$ cat config.mk
export PLATFORM = ihp-sg13g2
export DESIGN_NAME = fetch_stage
export DESIGN_NICKNAME = d
export VERILOG_FILES = /design/src/rtl/pipeline_pkg.sv /design/src/rtl/sync_fifo.sv /design/src/rtl/fetch_stage.sv
export SDC_FILE = /design/constraint.sdc
export NUM_CORES = 1
export LEC_CHECK = 0
export BUFFER_PORTS_ARGS = -buffer_cell sg13g2_buf_1
export CORE_MARGIN = 17
export CORE_UTILIZATION = 45
export DETAILED_ROUTE_END_ITERATION = 7
export PLACE_DENSITY_LB_ADDON = 0.05
export SYNTH_ARGS = -nofsm -noshare
export SYNTH_HDL_FRONTEND = slang
export SYNTH_SLANG_ARGS = --single-unit
export TNS_END_PERCENT = 10
$ cat constraint.sdc
create_clock -name clk -period 2 [get_ports clk]
set_input_delay 0.3 -clock clk [delete_from_list [all_inputs] [get_ports clk]]
set_output_delay 0.3 -clock clk [all_outputs]
set_load 0.05 [all_outputs]
$ cat src/rtl/pipeline_pkg.sv
// Types and constants shared by the fetch, decode and hazard logic.
package pipeline_pkg;

  localparam int XLEN = 32;

  // addi x0, x0, 0
  localparam logic [XLEN-1:0] NOP_INSTR = 32'h0000_0013;

  typedef struct packed {
    logic [XLEN-1:0] pc;
    logic [XLEN-1:0] instr;
  } fetch_entry_t;

endpackage

$ cat src/rtl/sync_fifo.sv
// Small synchronous FIFO with clear and occupancy count; dout shows the head entry.
module sync_fifo #(
  parameter int WIDTH = 32,
  parameter int DEPTH = 2,
  localparam int CW = $clog2(DEPTH + 1)
) (
  input  logic             clk,
  input  logic             rst_n,
  input  logic             push,
  input  logic [WIDTH-1:0] din,
  input  logic             pop,
  input  logic             clear,
  output logic [WIDTH-1:0] dout,
  output logic [CW-1:0]    count
);

  localparam int PW = (DEPTH > 1) ? $clog2(DEPTH) : 1;

  logic [WIDTH-1:0] mem [DEPTH];
  logic [PW-1:0]    wr_ptr;
  logic [PW-1:0]    rd_ptr;
  logic             do_push;
  logic             do_pop;

  function automatic logic [PW-1:0] bump(input logic [PW-1:0] p);
    return (p == PW'(DEPTH - 1)) ? '0 : p + 1'b1;
  endfunction

  assign do_pop  = pop && (count != '0);
  // A full queue can still accept when its head leaves in the same cycle.
  assign do_push = push && ((count != CW'(DEPTH)) || do_pop);
  assign dout    = mem[rd_ptr];

  always_ff @(posedge clk or negedge rst_n) begin
    if (!rst_n) begin
      wr_ptr <= '0;
      rd_ptr <= '0;
      count  <= '0;
    end else if (clear) begin
      wr_ptr <= '0;
      rd_ptr <= '0;
      count  <= '0;
    end else begin
      if (do_push) wr_ptr <= bump(wr_ptr);
      if (do_pop)  rd_ptr <= bump(rd_ptr);
      count <= count + CW'(do_push) - CW'(do_pop);
    end
  end

  always_ff @(posedge clk) begin
    if (do_push && !clear) mem[wr_ptr] <= din;
  end

endmodule

$ cat src/rtl/fetch_stage.sv
// Instruction fetch: owns PCF, issues credit-limited in-order imem requests,
// buffers responses and drives the Decode-stage registers.
module fetch_stage
  import pipeline_pkg::*;
#(
  parameter int                    DATA_WIDTH = 32,
  parameter logic [DATA_WIDTH-1:0] RESET_PC   = '0,
  parameter int                    DEPTH      = 2
) (
  input  logic                  clk,
  input  logic                  rst_n,
  output logic                  imem_req_valid,
  input  logic                  imem_req_ready,
  output logic [DATA_WIDTH-1:0] imem_req_addr,
  input  logic                  imem_rsp_valid,
  input  logic [DATA_WIDTH-1:0] imem_rsp_data,
  input  logic                  StallD,
  input  logic                  FlushD,
  input  logic                  PCSrcE,
  input  logic [DATA_WIDTH-1:0] PCTargetE,
  output logic [DATA_WIDTH-1:0] InstrD,
  output logic [DATA_WIDTH-1:0] PCD,
  output logic [DATA_WIDTH-1:0] PCPlus4D,
  output logic                  ValidD
);

  localparam int                    CW  = $clog2(DEPTH + 1);
  localparam int                    EW  = 2 * DATA_WIDTH;
  localparam logic [DATA_WIDTH-1:0] NOP = DATA_WIDTH'(NOP_INSTR);

  logic [DATA_WIDTH-1:0] pcf;
  logic [DATA_WIDTH-1:0] pend_pc;
  logic [CW-1:0]         outstanding;
  logic [CW-1:0]         drop_cnt;
  logic [CW-1:0]         occupancy;
  logic [CW-1:0]         pend_count;
  logic [CW:0]           in_use;
  logic [EW-1:0]         rsp_entry;
  logic [EW-1:0]         head_entry;
  logic [EW-1:0]         dec_src;
  logic                  req_fire;
  logic                  rsp_accept;
  logic                  dec_load;
  logic                  q_empty;
  logic                  dec_has;

  // Every in-flight request is guaranteed a queue slot when it returns.
  assign in_use         = {1'b0, occupancy} + {1'b0, outstanding};
  assign imem_req_valid = rst_n && !PCSrcE && (in_use < (CW + 1)'(DEPTH));
  assign imem_req_addr  = pcf;
  assign req_fire       = imem_req_valid && imem_req_ready;

  assign rsp_accept = imem_rsp_valid && (drop_cnt == '0) && !PCSrcE;
  assign rsp_entry  = {pend_pc, imem_rsp_data};
  assign dec_load   = !StallD && !FlushD;
  assign q_empty    = (occupancy == '0);
  assign dec_src    = q_empty ? rsp_entry : head_entry;
  assign dec_has    = !q_empty || rsp_accept;

  sync_fifo #(.WIDTH(DATA_WIDTH), .DEPTH(DEPTH)) u_pend_q (
    .clk   (clk),
    .rst_n (rst_n),
    .push  (req_fire),
    .din   (pcf),
    .pop   (rsp_accept),
    .clear (PCSrcE),
    .dout  (pend_pc),
    .count (pend_count)
  );

  sync_fifo #(.WIDTH(EW), .DEPTH(DEPTH)) u_instr_q (
    .clk   (clk),
    .rst_n (rst_n),
    .push  (rsp_accept && !(dec_load && q_empty)),
    .din   (rsp_entry),
    .pop   (dec_load && !q_empty),
    .clear (PCSrcE),
    .dout  (head_entry),
    .count (occupancy)
  );

  always_ff @(posedge clk or negedge rst_n) begin
    if (!rst_n) begin
      pcf <= RESET_PC;
    end else if (PCSrcE) begin
      pcf <= PCTargetE;
    end else if (req_fire) begin
      pcf <= pcf + DATA_WIDTH'(4);
    end
  end

  // On redirect everything still in flight becomes stale.
  always_ff @(posedge clk or negedge rst_n) begin
    if (!rst_n) begin
      outstanding <= '0;
      drop_cnt    <= '0;
    end else if (PCSrcE) begin
      outstanding <= outstanding - CW'(imem_rsp_valid);
      drop_cnt    <= outstanding - CW'(imem_rsp_valid);
    end else begin
      outstanding <= outstanding + CW'(req_fire) - CW'(imem_rsp_valid);
      if (imem_rsp_valid && (drop_cnt != '0)) drop_cnt <= drop_cnt - 1'b1;
    end
  end

  always_ff @(posedge clk or negedge rst_n) begin
    if (!rst_n) begin
      InstrD   <= NOP;
      PCD      <= '0;
      PCPlus4D <= '0;
      ValidD   <= 1'b0;
    end else if (FlushD || (dec_load && !dec_has)) begin
      InstrD   <= NOP;
      PCD      <= '0;
      PCPlus4D <= '0;
      ValidD   <= 1'b0;
    end else if (dec_load) begin
      {PCD, InstrD} <= dec_src;
      PCPlus4D      <= dec_src[EW-1 -: DATA_WIDTH] + DATA_WIDTH'(4);
      ValidD        <= 1'b1;
    end
  end

  a_credit_balance: assert property (@(posedge clk) disable iff (!rst_n)
    ({1'b0, pend_count} + {1'b0, drop_cnt}) == {1'b0, outstanding});

endmodule

# Yosys cells after proc, flatten, opt, wreduce, memory -nomap -nowiden
# Memory sizes are Yosys's and may differ from the RTL's.
# Index checks and enable logic that the tools add are counted.
# W data, S select, Z words.
[totals]
wordCells = 104
out_inout_bits = 130
ram_bits = 192
memories = 2
reg_bits = 141
[memory_table]
columns = ["memory", "words", "word_bits", "rd", "rd_clocked_by_memory_dff", "write_ports", "line_no", "text"]
rows = [
  ["u_instr_q.mem", 2, 64, 1, 0, 1, "sync_fifo.sv:19", "logic [WIDTH-1:0] mem [DEPTH];"],
  ["u_pend_q.mem", 2, 32, 1, 0, 1, "sync_fifo.sv:19", ""],
]
[classes]
n_addsub = 15
n_reduce_logical = 39
magnitude_cmp = 1
eq_ne = 2
mux = 32
[op_table]
columns = ["op", "count"]
rows = [
  ["$mux W32", 8],
  ["$add A32 B3 Y32 const B", 2],
  ["$mux W64", 1],
  ["$reduce_bool A2 Y1", 10],
  ["$mux W1", 18],
  ["$logic_and A1 B1 Y1", 17],
  ["$mux W2", 5],
  ["$sub A2 B1 Y2", 4],
  ["$add A2 B1 Y2", 3],
  ["$logic_not A1 Y1", 6],
  ["$add A1 B1 Y1 const B", 4],
  ["$logic_not A2 Y1", 2],
  ["$logic_or A1 B1 Y1", 4],
  ["$ne A2 B2 Y1 const B", 2],
  ["$add A2 B2 Y3", 1],
  ["$lt A3 B2 Y1 const B", 1],
  ["$sub A2 B1 Y2 const B", 1],
]

# Logic depth before layout (Yosys ltp)
# Gate-level depths: netlist (run 1).
[depth]
word_depth = 9
ltp_mapped = 12
depth_no_buf = 7

# Hierarchy
# A second synthesis (run 1) with hierarchy kept.
[unflattened]
hier_cells = 1371
hier_area_um2 = 29533.8
[by_module_without_submodules]
columns = ["mod", "cells_each", "instances", "area_per_inst_um2"]
rows = [
  ["fetch_stage", 801, 1, 13338.4],
  ["sync_fifo (u_instr_q)", 370, 1, 10688.6],
  ["sync_fifo (u_pend_q)", 200, 1, 5506.7],
]

# Worst setup path after synthesis (run 1)
# OpenSTA, ideal clock, no wires.
[synth_timing]
path_kind = "input to register"
start = "input PCSrcE"
end = "memory u_pend_q.mem[0][3]"
n_path_buf = 3
arrival_ns = 1.803
path_stages = 9
setup_ns = 0.123
path_slack_ns = 0.074
cell_sequence = "buf_2 > nand2b_1 > nor4_2 > nand2_2 > a21oi_1 > nor2b_1 > buf_2 > buf_2 > mux2_2"
[synth_between]
elab_chain_cells = 8
[synth_rtl]
columns = ["element", "line_no", "text"]
rows = [
  ["start, declared", "fetch_stage.sv:19", "input logic PCSrcE,"],
  ["$logic_not A1 Y1", "fetch_stage.sv:49", "assign imem_req_valid = rst_n && !PCSrcE && (in_use < (CW + 1)'(DEPTH));"],
  ["$logic_and A1 B1 Y1 (2 in a row)", "fetch_stage.sv:49", ""],
  ["net imem_req_valid", "fetch_stage.sv:12", "output logic imem_req_valid,"],
  ["$logic_and A1 B1 Y1", "fetch_stage.sv:51", "assign req_fire = imem_req_valid && imem_req_ready;"],
  ["$logic_and A1 B1 Y1", "sync_fifo.sv:31", "assign do_push = push && ((count != CW'(DEPTH)) || do_pop);"],
  ["$logic_and A1 B1 Y1", "sync_fifo.sv:51", "if (do_push && !clear) mem[wr_ptr] <= din;"],
  ["$mux W1", "sync_fifo.sv:51", ""],
  ["$mux W1 (not written as such)", "sync_fifo.sv:51", ""],
  ["end, declared", "sync_fifo.sv:19", ""],
]
# The timed path passes the listed nets, and every way through them passes these cells.

# Worst setup path in the final report (run 1)
[layout_timing]
start = "register u_instr_q.rd_ptr"
end = "register PCPlus4D[24]"
[layout_between]
elab_chain_cells = 5
[layout_rtl]
columns = ["element", "line_no", "text"]
rows = [
  ["start, declared", "sync_fifo.sv:21", "logic [PW-1:0] rd_ptr;"],
  ["start signal, assigned", "sync_fifo.sv:45", "if (do_pop) rd_ptr <= bump(rd_ptr);"],
  ["$mem_v2 Z2 W64", "n/a", ""],
  ["$mux W64", "fetch_stage.sv:57", "assign dec_src = q_empty ? rsp_entry : head_entry;"],
  ["$add A32 B3 Y32", "fetch_stage.sv:119", "PCPlus4D <= dec_src[EW-1 -: DATA_WIDTH] + DATA_WIDTH'(4);"],
  ["$mux W32", "fetch_stage.sv:117", "end else if (dec_load) begin"],
  ["$mux W32", "fetch_stage.sv:112", "end else if (FlushD || (dec_load && !dec_has)) begin"],
  ["end signal, assigned", "fetch_stage.sv:119", ""],
  ["end, declared", "fetch_stage.sv:23", "output logic [DATA_WIDTH-1:0] PCPlus4D,"],
]
# No other way between the ends. The select of a mux whose other input is x is not followed.
# A chain may end at the register's enable or synchronous reset.

==> impl_results.md, run 1 <==
- Die Footprint: 83600 µm²
- DR WL/cell: 26.9 µm
- DR iter-0 viols: 494
- Max Cap Viol: 0
- Post-DP HPWL: 44.2 mm
- Post-synth top area cell: dfrbpq_1
- Initial antenna violation count: 0
- Endpoints failing setup: 0
- Yosys warnings: 1
- Synth top cells by count: dfrbpq_1 (331), mux2_1 (209), nand2_1 (160)
- N_diodes: 0
- GPL Wtd Cong: 0.518
- Tapcells: 0
- Setup TNS Final: 0 ns
- Final Core Density: 54.3%
- H-tree level count: 3
- Die Y: 289 µm
- Worst r2r path cells: 10
- Via count: 11900
- Worst r2r src: u_instr_q.rd_ptr
- Final period util: 91.0%
- TritonRoute pass-1 iters: 4
- CP Max Fanout: 8
- WL final: 55.7 mm
- Critical Path Source: u_instr_q.rd_ptr
- Yosys cell types: 36
- Routed Antenna Nets: 0
- Gr usage total: 8.59%
- Area delta synth->final: 19.5%
- Slew headroom: 87.7%
- Pins Over Slew Limit: 0
- Worst Hold Launch: PCTargetE[27]
- CP Capture Type: flip-flop
- CTS Buffer Depth: 3
- Input/output buffers: 200
- Worst Max-Slew Pin Slew: 0.308 ns
- Mean area per synthesized cell: 19.0 µm²
- Hold EP: imem_req_addr[27]
- I/O pin cnt: 201
- DRC Markers: 0
- Clock Latency Late Sink: 0.33 ns
- First-pass GRT wire length: 86.1 mm
- Share of the synthesized area in the top cell type: 55.3%
- Hold WS: 0.143 ns
- Post-Syn Area: 29300 µm²
- Vias in the first global route: 12700
- Place WS: 0.0996 ns
- Period minus WS final: 1.82 ns
- Clock sink count: 331
- Status: completed
- R2r endpoint: PCPlus4D[24]
- Row count: 67
- Share of layout cells above drive strength 1: 5.36%
- Layout net count: 2136
- Largest net degree at the start of global routing: 9
- Die W: 289 µm
- Pins over their fanout limit: 0
- Count leader, synth: dfrbpq_1
- Pleak: 2050 nW
- Endpoints failing hold: 0
- Type of the tightest min-delay check: primary input to flip-flop
- Area contributors post-synth: dfrbpq_1 (55%), mux2_1 (13%), o21ai_1 (4.9%)
- Worst EP required: 2.20 ns
- Setup Skew: 0.00782 ns
- R2R setup slack: 0.18 ns
- Grt total ovfl: 0
- Peak VDD IR: 0.00674 V
- CTS tree: done
- Vias per cell: 5.74
- Pwr Total: 22.0 mW
- WS Path Type: flip-flop to flip-flop
- Hold Crit Depth: 3
- Cells after synthesis: 1546
- Number of CTS-inserted buffers: 51
- Worst setup margin: 0.181 ns
- RSZ-0062 raised after global routing: no
- Root buf cell: buf_8
- Register area share after synthesis: 55.3%
- Fmax: 550 MHz
- CP startpoint kind: flip-flop
- Synthesized flop and latch total: 331
- Worst EP arrival: 2.01 ns
- Reg clk slew, reported paths: 0.03 ns
- Starting Density: 45.4%
- Synth Flop Type: dfrbpq_1
- Cell area power density: 627 nW/µm²
- Core area: 64600 µm²
## routing by layer
metal / wire length (µm) / vias up / GRT usage (%)
Metal5: 0 / - / 0
Metal4: 832 / 0 / 0
Metal3: 28300 / 145 / 15.8
Metal2: 26600 / 5294 / 18.8
Metal1: - / 6448 / -
## placed cells by master, fill, tap and decap left out, types with 20 or more instances in the layout
cell      count
a21oi_1     100
a22oi_1      46
buf_1       367
buf_16       49
buf_8        20
dfrbpq_1    330
inv_1        50
mux2_1      209
nand2_1     160
nand2b_1     49
nand3_1      56
nor2_1       64
nor2b_1      38
o21ai_1     157
tiehi       192
xnor2_1      32
## where the power goes
part	total [mW]	internal [mW]	switching, mW
registers	12.2	11.5	0.774
logic	3.92	1.82	2.10
clock network	5.82	3.87	1.95
total	22.0	17.1	4.83
## worst max-delay path by stage
stage / to / slack (ns) / cells past startpoint
finish: PCPlus4D[24] / 0.18 / 10
global route: PCPlus4D[20] / 0.002 / 10
CTS: PCPlus4D[28] / 0.08 / 9
detailed placement: PCPlus4D[28] / 0.1 / 9
global placement: PCPlus4D[28] / 0.12 / 9
floorplan: u_pend_q.mem[0][3] / 0.07 / 9
## kinds of logic (layout without fill, tap and decap cells)
family	Yosys count	count (layout)	share of synthesized area [%]
simple gates	450	450	13.2
flops	331	331	55.3
compound gates	329	329	10.8
mux	211	211	13.1
buf+inv	183	516	5.54
xor+xnor	41	41	2.03
other cells	1	192	0.0248
## critical path: stages (launching register included)
cell      delay, ns
dfrbpq_1       0.26
buf_8          0.13
buf_2          0.11
nand3_1        0.09
o21ai_1        0.07
nand4_1        0.21
a21o_1         0.26
buf_4          0.14
nor4_1         0.20
xnor2_1        0.14
o21ai_1        0.07
## flip-flops by register name, summed over array words and instances (netlist names)
name              count
InstrD               32
PCD                  32
PCPlus4D             30
ValidD                1
drop_cnt              2
imem_req_addr        32
outstanding           2
u_instr_q.count       2
u_instr_q.mem       128
u_instr_q.rd_ptr      1
u_instr_q.wr_ptr      1
u_pend_q.count        2
u_pend_q.mem         64
u_pend_q.rd_ptr       1
u_pend_q.wr_ptr       1
## area by class of cell
class                           instances  area (µm²)
Fill cell                            3515       29500
Sequential cell                       331       16200
Multi-Input combinational cell       1031       11500
Timing Repair Buffer                  408        3260
Clock buffer                           58        2430
Tie cell                              192        1390
Inverter                               50         272
## metrics by stage
step	cell area, µm²	cells
after CTS	35000	2064
after global placement	32600	2006
after floorplan	30700	1737
after global routing	35000	2070
final	35000	2070
after detailed placement	32600	2006
## repair_timing
item	4_1_cts	5_1_grt
hold buffers	0	0
endpoints found under the hold margin	0	0
setup endpoints to repair	0	12
gates resized for setup	0	4
setup buffers	0	6
(Power assumes the default switching activity.)
==> inputs of run 2 (changes only) <==
Settings changed: MAX_ROUTING_LAYER set to Metal4, SYNTH_HIERARCHICAL set to 1.
==> impl_results.md, run 2 <==
- Combinational Power Share: 16.3% (was 17.9%)
- CP Max Fanout: 8 (unchanged)
- Reg clk slew, reported paths: 0.03 ns (about the same)
- Yosys cell types: 40 (was 36)
- Pins Over Slew Limit: 0 (unchanged)
- Cells after DPL: 1844 (was 2006)
- Critical Path Source: u_instr_q/count[1] (was u_instr_q.rd_ptr)
- Die Footprint: 84200 µm² (was 83600 µm²)
- Number of flip-flops in the largest register: 128 (unchanged)
- DRC Markers: 0 (unchanged)
- Cell area power density: 588 nW/µm² (was 627 nW/µm²)
- Largest net degree at the start of global routing: 9 (unchanged)
- Endpoints failing hold: 0 (unchanged)
- Row count: 67 (unchanged)
- Finished Layout Cells: 1902 (was 2070)
- Setup bufs post-CTS: 0 (unchanged)
- Root buf cell: buf_8 (unchanged)
- Peak VDD IR: 0.0149 V (was 0.00674 V)
- Int Pwr: 16.3 mW (was 17.1 mW)
- Fmax: 549 MHz (was 550 MHz)
- Synthesized flop and latch total: 331 (unchanged)
- Tapcells: 0 (unchanged)
- CTS Buffer Depth: 3 (unchanged)
- Area contributors post-synth: dfrbpq_1 (55%), mux2_1 (22%), a22oi_1 (2.8%) (was dfrbpq_1 (55%), mux2_1 (13%), o21ai_1 (4.9%))
- Cell depth of the worst setup path: 7 (was 10)
- TritonRoute pass-1 iters: 4 (unchanged)
- Final period util: 91.1% (was 91.0%)
- Period minus WS final: 1.82 ns (about the same)
- Crit path capture: PCPlus4D[21] (was PCPlus4D[24])
- Vias in the first global route: 12500 (was 12700)
- Final Core Density: 54.0% (was 54.3%)
- Share of layout cells above drive strength 1: 6.26% (was 5.36%)
- Net Switching: 4.23 mW (was 4.83 mW)
- Synth top cells by count: mux2_1 (360), dfrbpq_1 (331), inv_1 (90) (was dfrbpq_1 (331), mux2_1 (209), nand2_1 (160))
- Starting Density: 45.6% (was 45.4%)
- Endpoints failing setup: 0 (unchanged)
- Yosys warnings: 5 (was 1)
- Die Y: 290 µm (was 289 µm)
- Pins over their fanout limit: 0 (unchanged)
- Post-Syn Area: 29500 µm² (was 29300 µm²)
- Slew headroom: 87.2% (was 87.7%)
- DR WL/cell: 29.0 µm (was 26.9 µm)
- WP buf/inv: 1 (was 3)
- Area delta synth->final: 18.4% (was 19.5%)
- Worst EP arrival: 2.03 ns (was 2.01 ns)
- Core area: 64800 µm² (was 64600 µm²)
- H-tree level count: 3 (unchanged)
- Setup Skew: 0.0132 ns (was 0.00782 ns)
- Most flops, register: u_instr_q/mem (was u_instr_q.mem)
- CP startpoint kind: flip-flop (unchanged)
- Count leader, synth: mux2_1 (was dfrbpq_1)
- Status: completed (unchanged)
- Die W: 290 µm (was 289 µm)
- Reg power frac: 55.2% (was 55.6%)
- Fill cell count: 3482 (was 3515)
- N_diodes: 0 (unchanged)
- Layout net count: 1968 (was 2136)
- Most frequent cells in the layout: mux2_1 (360), buf_1 (336), dfrbpq_1 (331) (was buf_1 (367), dfrbpq_1 (330), mux2_1 (209))
- CP top delay family: simple AND/OR/NAND/NOR gates (unchanged)
- Share of the synthesized area in the top cell type: 54.9% (was 55.3%)
- Mean area per synthesized cell: 21.5 µm² (was 19.0 µm²)
- R2R setup slack: 0.18 ns (about the same)
- Synth Flop Type: dfrbpq_1 (unchanged)
- Commonest non-fill, non-tap cell in the layout: mux2_1 (was buf_1)
- Routed Antenna Nets: 0 (unchanged)
- Hold WS: 0.142 ns (was 0.143 ns)
- WS Path Type: flip-flop to flip-flop (unchanged)
- I/O pin cnt: 201 (unchanged)
- Cells after synthesis: 1371 (was 1546)
- Grt total ovfl: 0 (unchanged)
- CTS tree: done (unchanged)
- Worst r2r path cells: 7 (was 10)
- Post-synth top area cell: dfrbpq_1 (unchanged)
- Pleak: 2070 nW (was 2050 nW)
- Post-cts resize count: 0 (unchanged)
- Clock network fraction of total power: 28.4% (was 26.5%)
- CP max stage cell: nor4_1 (was dfrbpq_1)
- Max Cap Viol: 0 (unchanged)
- Vias per cell: 5.77 (was 5.74)
- Post-DP HPWL: 43.0 mm (was 44.2 mm)
- CP Capture Type: flip-flop (unchanged)
- GPL Wtd Cong: 0.637 (was 0.518)
- Initial antenna violation count: 0 (unchanged)
- Clock Latency Late Sink: 0.33 ns (about the same)
- Slowest stage delay, CP: 0.26 ns (about the same)
- Clock sink count: 331 (unchanged)
- Type of the tightest min-delay check: primary input to flip-flop (unchanged)
- First-pass GRT wire length: 85.8 mm (was 86.1 mm)
- Register area share after synthesis: 54.9% (was 55.3%)
- Number of CTS-inserted buffers: 51 (unchanged)
- Via count: 11000 (was 11900)
- Setup TNS Final: 0 ns (unchanged)
- Net Sw Frac: 20.5% (was 22.0%)
- Cell Chain, Critical Path: or2_2 > buf_1 > mux2_2 > nand3_1 > nor4_1 > mux2_1 > a21o_1 (was buf_8 > buf_2 > nand3_1 > o21ai_1 > nand4_1 > a21o_1 > buf_4 > nor4_1 > xnor2_1 > o21ai_1)
- Input/output buffers: 200 (unchanged)
- RSZ-0062 raised after global routing: no (unchanged)
- Worst Max-Slew Pin Slew: 0.322 ns (was 0.308 ns)
- CTS Hold Bufs: 0 (unchanged)
- WL final: 55.2 mm (was 55.7 mm)
- Leading registers by flop count: u_instr_q/mem: 128 flops, u_pend_q/mem: 64 flops (was u_instr_q.mem: 128 flops, u_pend_q.mem: 64 flops)
- DR iter-0 viols: 452 (was 494)
- Worst r2r src: u_instr_q/count[1] (was u_instr_q.rd_ptr)
- R2r endpoint: PCPlus4D[21] (was PCPlus4D[24])
- Worst EP required: 2.21 ns (was 2.20 ns)
- Gr usage total: 11.8% (was 8.59%)
run 2: changes by cell type after synthesis, sizes merged, moves of 26 or more:
cell,delta
inv,+40
and2,+32
a22oi,+29
nor2,-32
nand2b,-36
a21oi,-60
o21ai,-93
nand3,-26
nand2,-100
mux2,+154
buf,-37
run 2: power groups by stage:
stage	Clock [mW]	Sequential, mW	Combinational, mW
6_report	5.85	11.4	3.36
5_1_grt	6.15	11.5	3.71
3_3_place_gp	0	11.4	3.34
4_1_cts	5.92	11.4	3.41
2_1_floorplan	0	11.6	2.31
3_5_place_dp	0	11.5	3.39
run 2: metal layers:
metal	part of all wire [%]	track usage, %	routed length, µm	vias to the layer above
Metal1	-	-	-	5952
Metal2	48	18.2	26300	4963
Metal3	52	16.1	28600	64
Metal4	0.57	0	315	0
Metal5	0	-	0	-
run 2: area by class of cell:
type / instances / area (µm²) / area share (%)
Clock buffer: 58 / 2430 / 6.96
Inverter: 90 / 490 / 1.40
Multi-Input combinational cell: 852 / 11500 / 32.8
Sequential cell: 331 / 16200 / 46.4
Tie cell: 192 / 1390 / 3.99
Timing Repair Buffer: 379 / 2980 / 8.51
run 2: cell families (layout without fill, tap and decap cells):
logic type / count (synthesis) / in the layout / share of synthesized area [%]
mux: 365 / 365 / 22.5
flops: 331 / 331 / 54.9
simple gates: 265 / 265 / 8.35
compound gates: 201 / 201 / 6.94
buf+inv: 186 / 527 / 6.27
xor+xnor: 21 / 21 / 1.03
other cells: 2 / 192 / 0.0491
run 2: through the flow:
step | total power, mW | area (µm²) | setup slack (ns)
floorplan | 13.9 | 30900 | 0.279
global placement | 14.8 | 32500 | 0.144
detailed placement | 14.8 | 32500 | 0.0679
CTS | 20.7 | 35000 | 0.154
global route | 21.4 | 35000 | 0.0402
finish | 20.6 | 35000 | 0.178
run 2: worst min-delay path by stage:
stage,start,end,slack (ns),cells past startpoint
after CTS,PCTargetE[19],imem_req_addr[19],0.11,3
after global placement,PCPlus4D[12],PCPlus4D[12],0.27,2
after detailed placement,PCPlus4D[13],PCPlus4D[13],0.28,2
after global routing,PCTargetE[17],imem_req_addr[17],0.10,3
after floorplan,u_pend_q/wr_ptr,u_pend_q/wr_ptr,0.28,2
final,PCTargetE[19],imem_req_addr[19],0.14,3
run 2: worst min-delay path, stage by stage:
cell     delay, ns
buf_1         0.05
inv_1         0.03
o21ai_1       0.04
==> inputs of run 3 (changes only) <==
Settings changed: CORE_UTILIZATION 45 to 26.
==> impl_results.md, run 3 (synthesis results as in run 2) <==
- Status: completed (unchanged)
- Endpoints failing hold: 0 (unchanged)
- Hold WS: 0.176 ns (was 0.142 ns)
- Most flops, register: u_instr_q/mem (unchanged)
- Layout net count: 1995 (was 1968)
- Routed Antenna Nets: 0 (unchanged)
- CP max stage cell: buf_1 (was nor4_1)
- Vias in the first global route: 12800 (was 12500)
- Post-DP HPWL: 51.7 mm (was 43.0 mm)
- Reg clk slew, reported paths: 0.03 ns (about the same)
- CP Max Fanout: 8 (unchanged)
- Pins Over Slew Limit: 0 (unchanged)
- Pleak: 4970 nW (was 2070 nW)
- CTS Hold Bufs: 0 (unchanged)
- RSZ-0062 raised after global routing: no (unchanged)
- Final period util: 89.9% (was 91.1%)
- Max Cap Viol: 0 (unchanged)
- Root buf cell: buf_16 (was buf_8)
- Commonest non-fill, non-tap cell in the layout: mux2_1 (unchanged)
- WS Path Type: flip-flop to flip-flop (unchanged)
- Clock Latency Late Sink: 0.29 ns (was 0.33 ns)
- Post-cts resize count: 0 (unchanged)
- CP Capture Type: flip-flop (unchanged)
- Setup TNS Final: 0 ns (unchanged)
- Cell Chain, Critical Path: buf_1 > nor2_1 > buf_1 > a21oi_1 > buf_8 > buf_1 > buf_1 > a22oi_1 > nand4_1 (was or2_2 > buf_1 > mux2_2 > nand3_1 > nor4_1 > mux2_1 > a21o_1)
- Clock sink count: 331 (unchanged)
- Period minus WS final: 1.80 ns (was 1.82 ns)
- Setup bufs post-CTS: 0 (unchanged)
- Peak VDD IR: 0.00607 V (was 0.0149 V)
- Number of CTS-inserted buffers: 51 (unchanged)
- CTS tree: done (unchanged)
- Slowest stage delay, CP: 0.29 ns (was 0.26 ns)
- CTS Buffer Depth: 3 (unchanged)
- Share of layout cells above drive strength 1: 6.53% (was 6.26%)
- Area delta synth->final: 19.9% (was 18.4%)
- Leading registers by flop count: u_instr_q/mem: 128 flops, u_pend_q/mem: 64 flops (unchanged)
- Slew headroom: 87.2% (about the same)
- Type of the tightest min-delay check: primary input to flip-flop (unchanged)
- I/O pin cnt: 201 (unchanged)
- Row count: 88 (was 67)
- Critical Path Most Common Cell: buf_1
- Worst setup margin: 0.201 ns (was 0.178 ns)
- Worst Max-Slew Pin Slew: 0.321 ns (was 0.322 ns)
- DR iter-0 viols: 279 (was 452)
- Die Footprint: 138000 µm² (was 84200 µm²)
- DRC Markers: 0 (unchanged)
- H-tree level count: 3 (unchanged)
- First-pass GRT wire length: 97.2 mm (was 85.8 mm)
- CP startpoint kind: flip-flop (unchanged)
- Input/output buffers: 200 (unchanged)
- TritonRoute pass-1 iters: 4 (unchanged)
- Number of flip-flops in the largest register: 128 (unchanged)
- Place WS: 0.0830 ns (was 0.0679 ns)
- DR WL/cell: 34.1 µm (was 29.0 µm)
- Worst EP required: 2.15 ns (was 2.21 ns)
- Largest net degree at the start of global routing: 9 (unchanged)
- Vias per cell: 5.81 (was 5.77)
- Initial antenna violation count: 0 (unchanged)
- Most frequent cells in the layout: mux2_1 (360), buf_1 (357), dfrbpq_1 (331) (was mux2_1 (360), buf_1 (336), dfrbpq_1 (331))
- Worst EP arrival: 1.95 ns (was 2.03 ns)
- Die W: 371 µm (was 290 µm)
- Fill cell count: 7300 (was 3482)
- Endpoints failing setup: 0 (unchanged)
- Gr usage total: 8.60% (was 11.8%)
- N_diodes: 0 (unchanged)
- Core area: 112000 µm² (was 64800 µm²)
- Pwr Total: 21.3 mW (was 20.6 mW)
- GPL Wtd Cong: 0.625 (was 0.637)
- WL final: 65.8 mm (was 55.2 mm)
- Pins over their fanout limit: 0 (unchanged)
- Via count: 11200 (was 11000)
- Die Y: 371 µm (was 290 µm)
- Fmax: 556 MHz (was 549 MHz)
- Grt total ovfl: 0 (unchanged)
- Starting Density: 26.4% (was 45.6%)
- Cell area power density: 600 nW/µm² (was 588 nW/µm²)
- Setup Skew: 0.00690 ns (was 0.0132 ns)
- Tapcells: 0 (unchanged)
## run 3: changes by cell type in the layout (fill, tap and decap cells not counted), sizes merged
cell  delta
buf     +27
## run 3: critical path, delay by kind of cell (launching register included)
family	cells	cell delay (ns)
buffers and inverters	5	0.83
AND/OR/NAND/NOR	2	0.33
AO/OA/AOI/OAI	2	0.31
flip-flops	1	0.18
## run 3: path summary, 6_finish.rpt
path	cells after the start	startpoint	slack, ns	end
min in group asynchronous	1	rst_n	0.30	imem_req_addr[16]
worst min register to register	2	PCPlus4D[15]	0.28	PCPlus4D[15]
max in group asynchronous	5	rst_n	0.56	InstrD[23]
worst min-delay path	3	PCTargetE[19]	0.18	imem_req_addr[19]
worst max register to register	9	u_instr_q/count[0]	0.20	PCPlus4D[30]
worst max-delay path	9	u_instr_q/count[0]	0.20	PCPlus4D[30]
## run 3: area by class of cell
type / count / area (µm²) / share of cell area (%)
Clock buffer: 58 / 2630 / 7.43
Timing Repair Buffer: 406 / 3220 / 9.08
Sequential cell: 331 / 16200 / 45.8
Multi-Input combinational cell: 852 / 11500 / 32.4
Inverter: 90 / 490 / 1.38
Tie cell: 192 / 1390 / 3.93
## run 3: per-layer routing
| metal | vias up | share of wire [%] | wire, µm | global-route usage (%) |
|---|---|---|---|---|
| Metal1 | 6022 | - | - | - |
| Metal2 | 5146 | 46 | 30000 | 12.8 |
| Metal3 | 48 | 54 | 35400 | 12.1 |
| Metal4 | 0 | 0.65 | 427 | 0 |
| Metal5 | - | 0 | 0 | - |
## run 3: per-stage QoR
stage,instances,utilization (%),instance area (µm²)
finish,1929,31.6,35400
global route,1929,31.6,35400
global placement,1871,29.3,32800
detailed placement,1871,29.3,32800
floorplan,1561,-,30900
CTS,1929,31.6,35400
## run 3: where the power goes
| part | switching (mW) | internal (mW) |
|---|---|---|
| registers | 0.525 | 10.9 |
| logic | 1.84 | 1.69 |
| clock network | 2.13 | 4.21 |
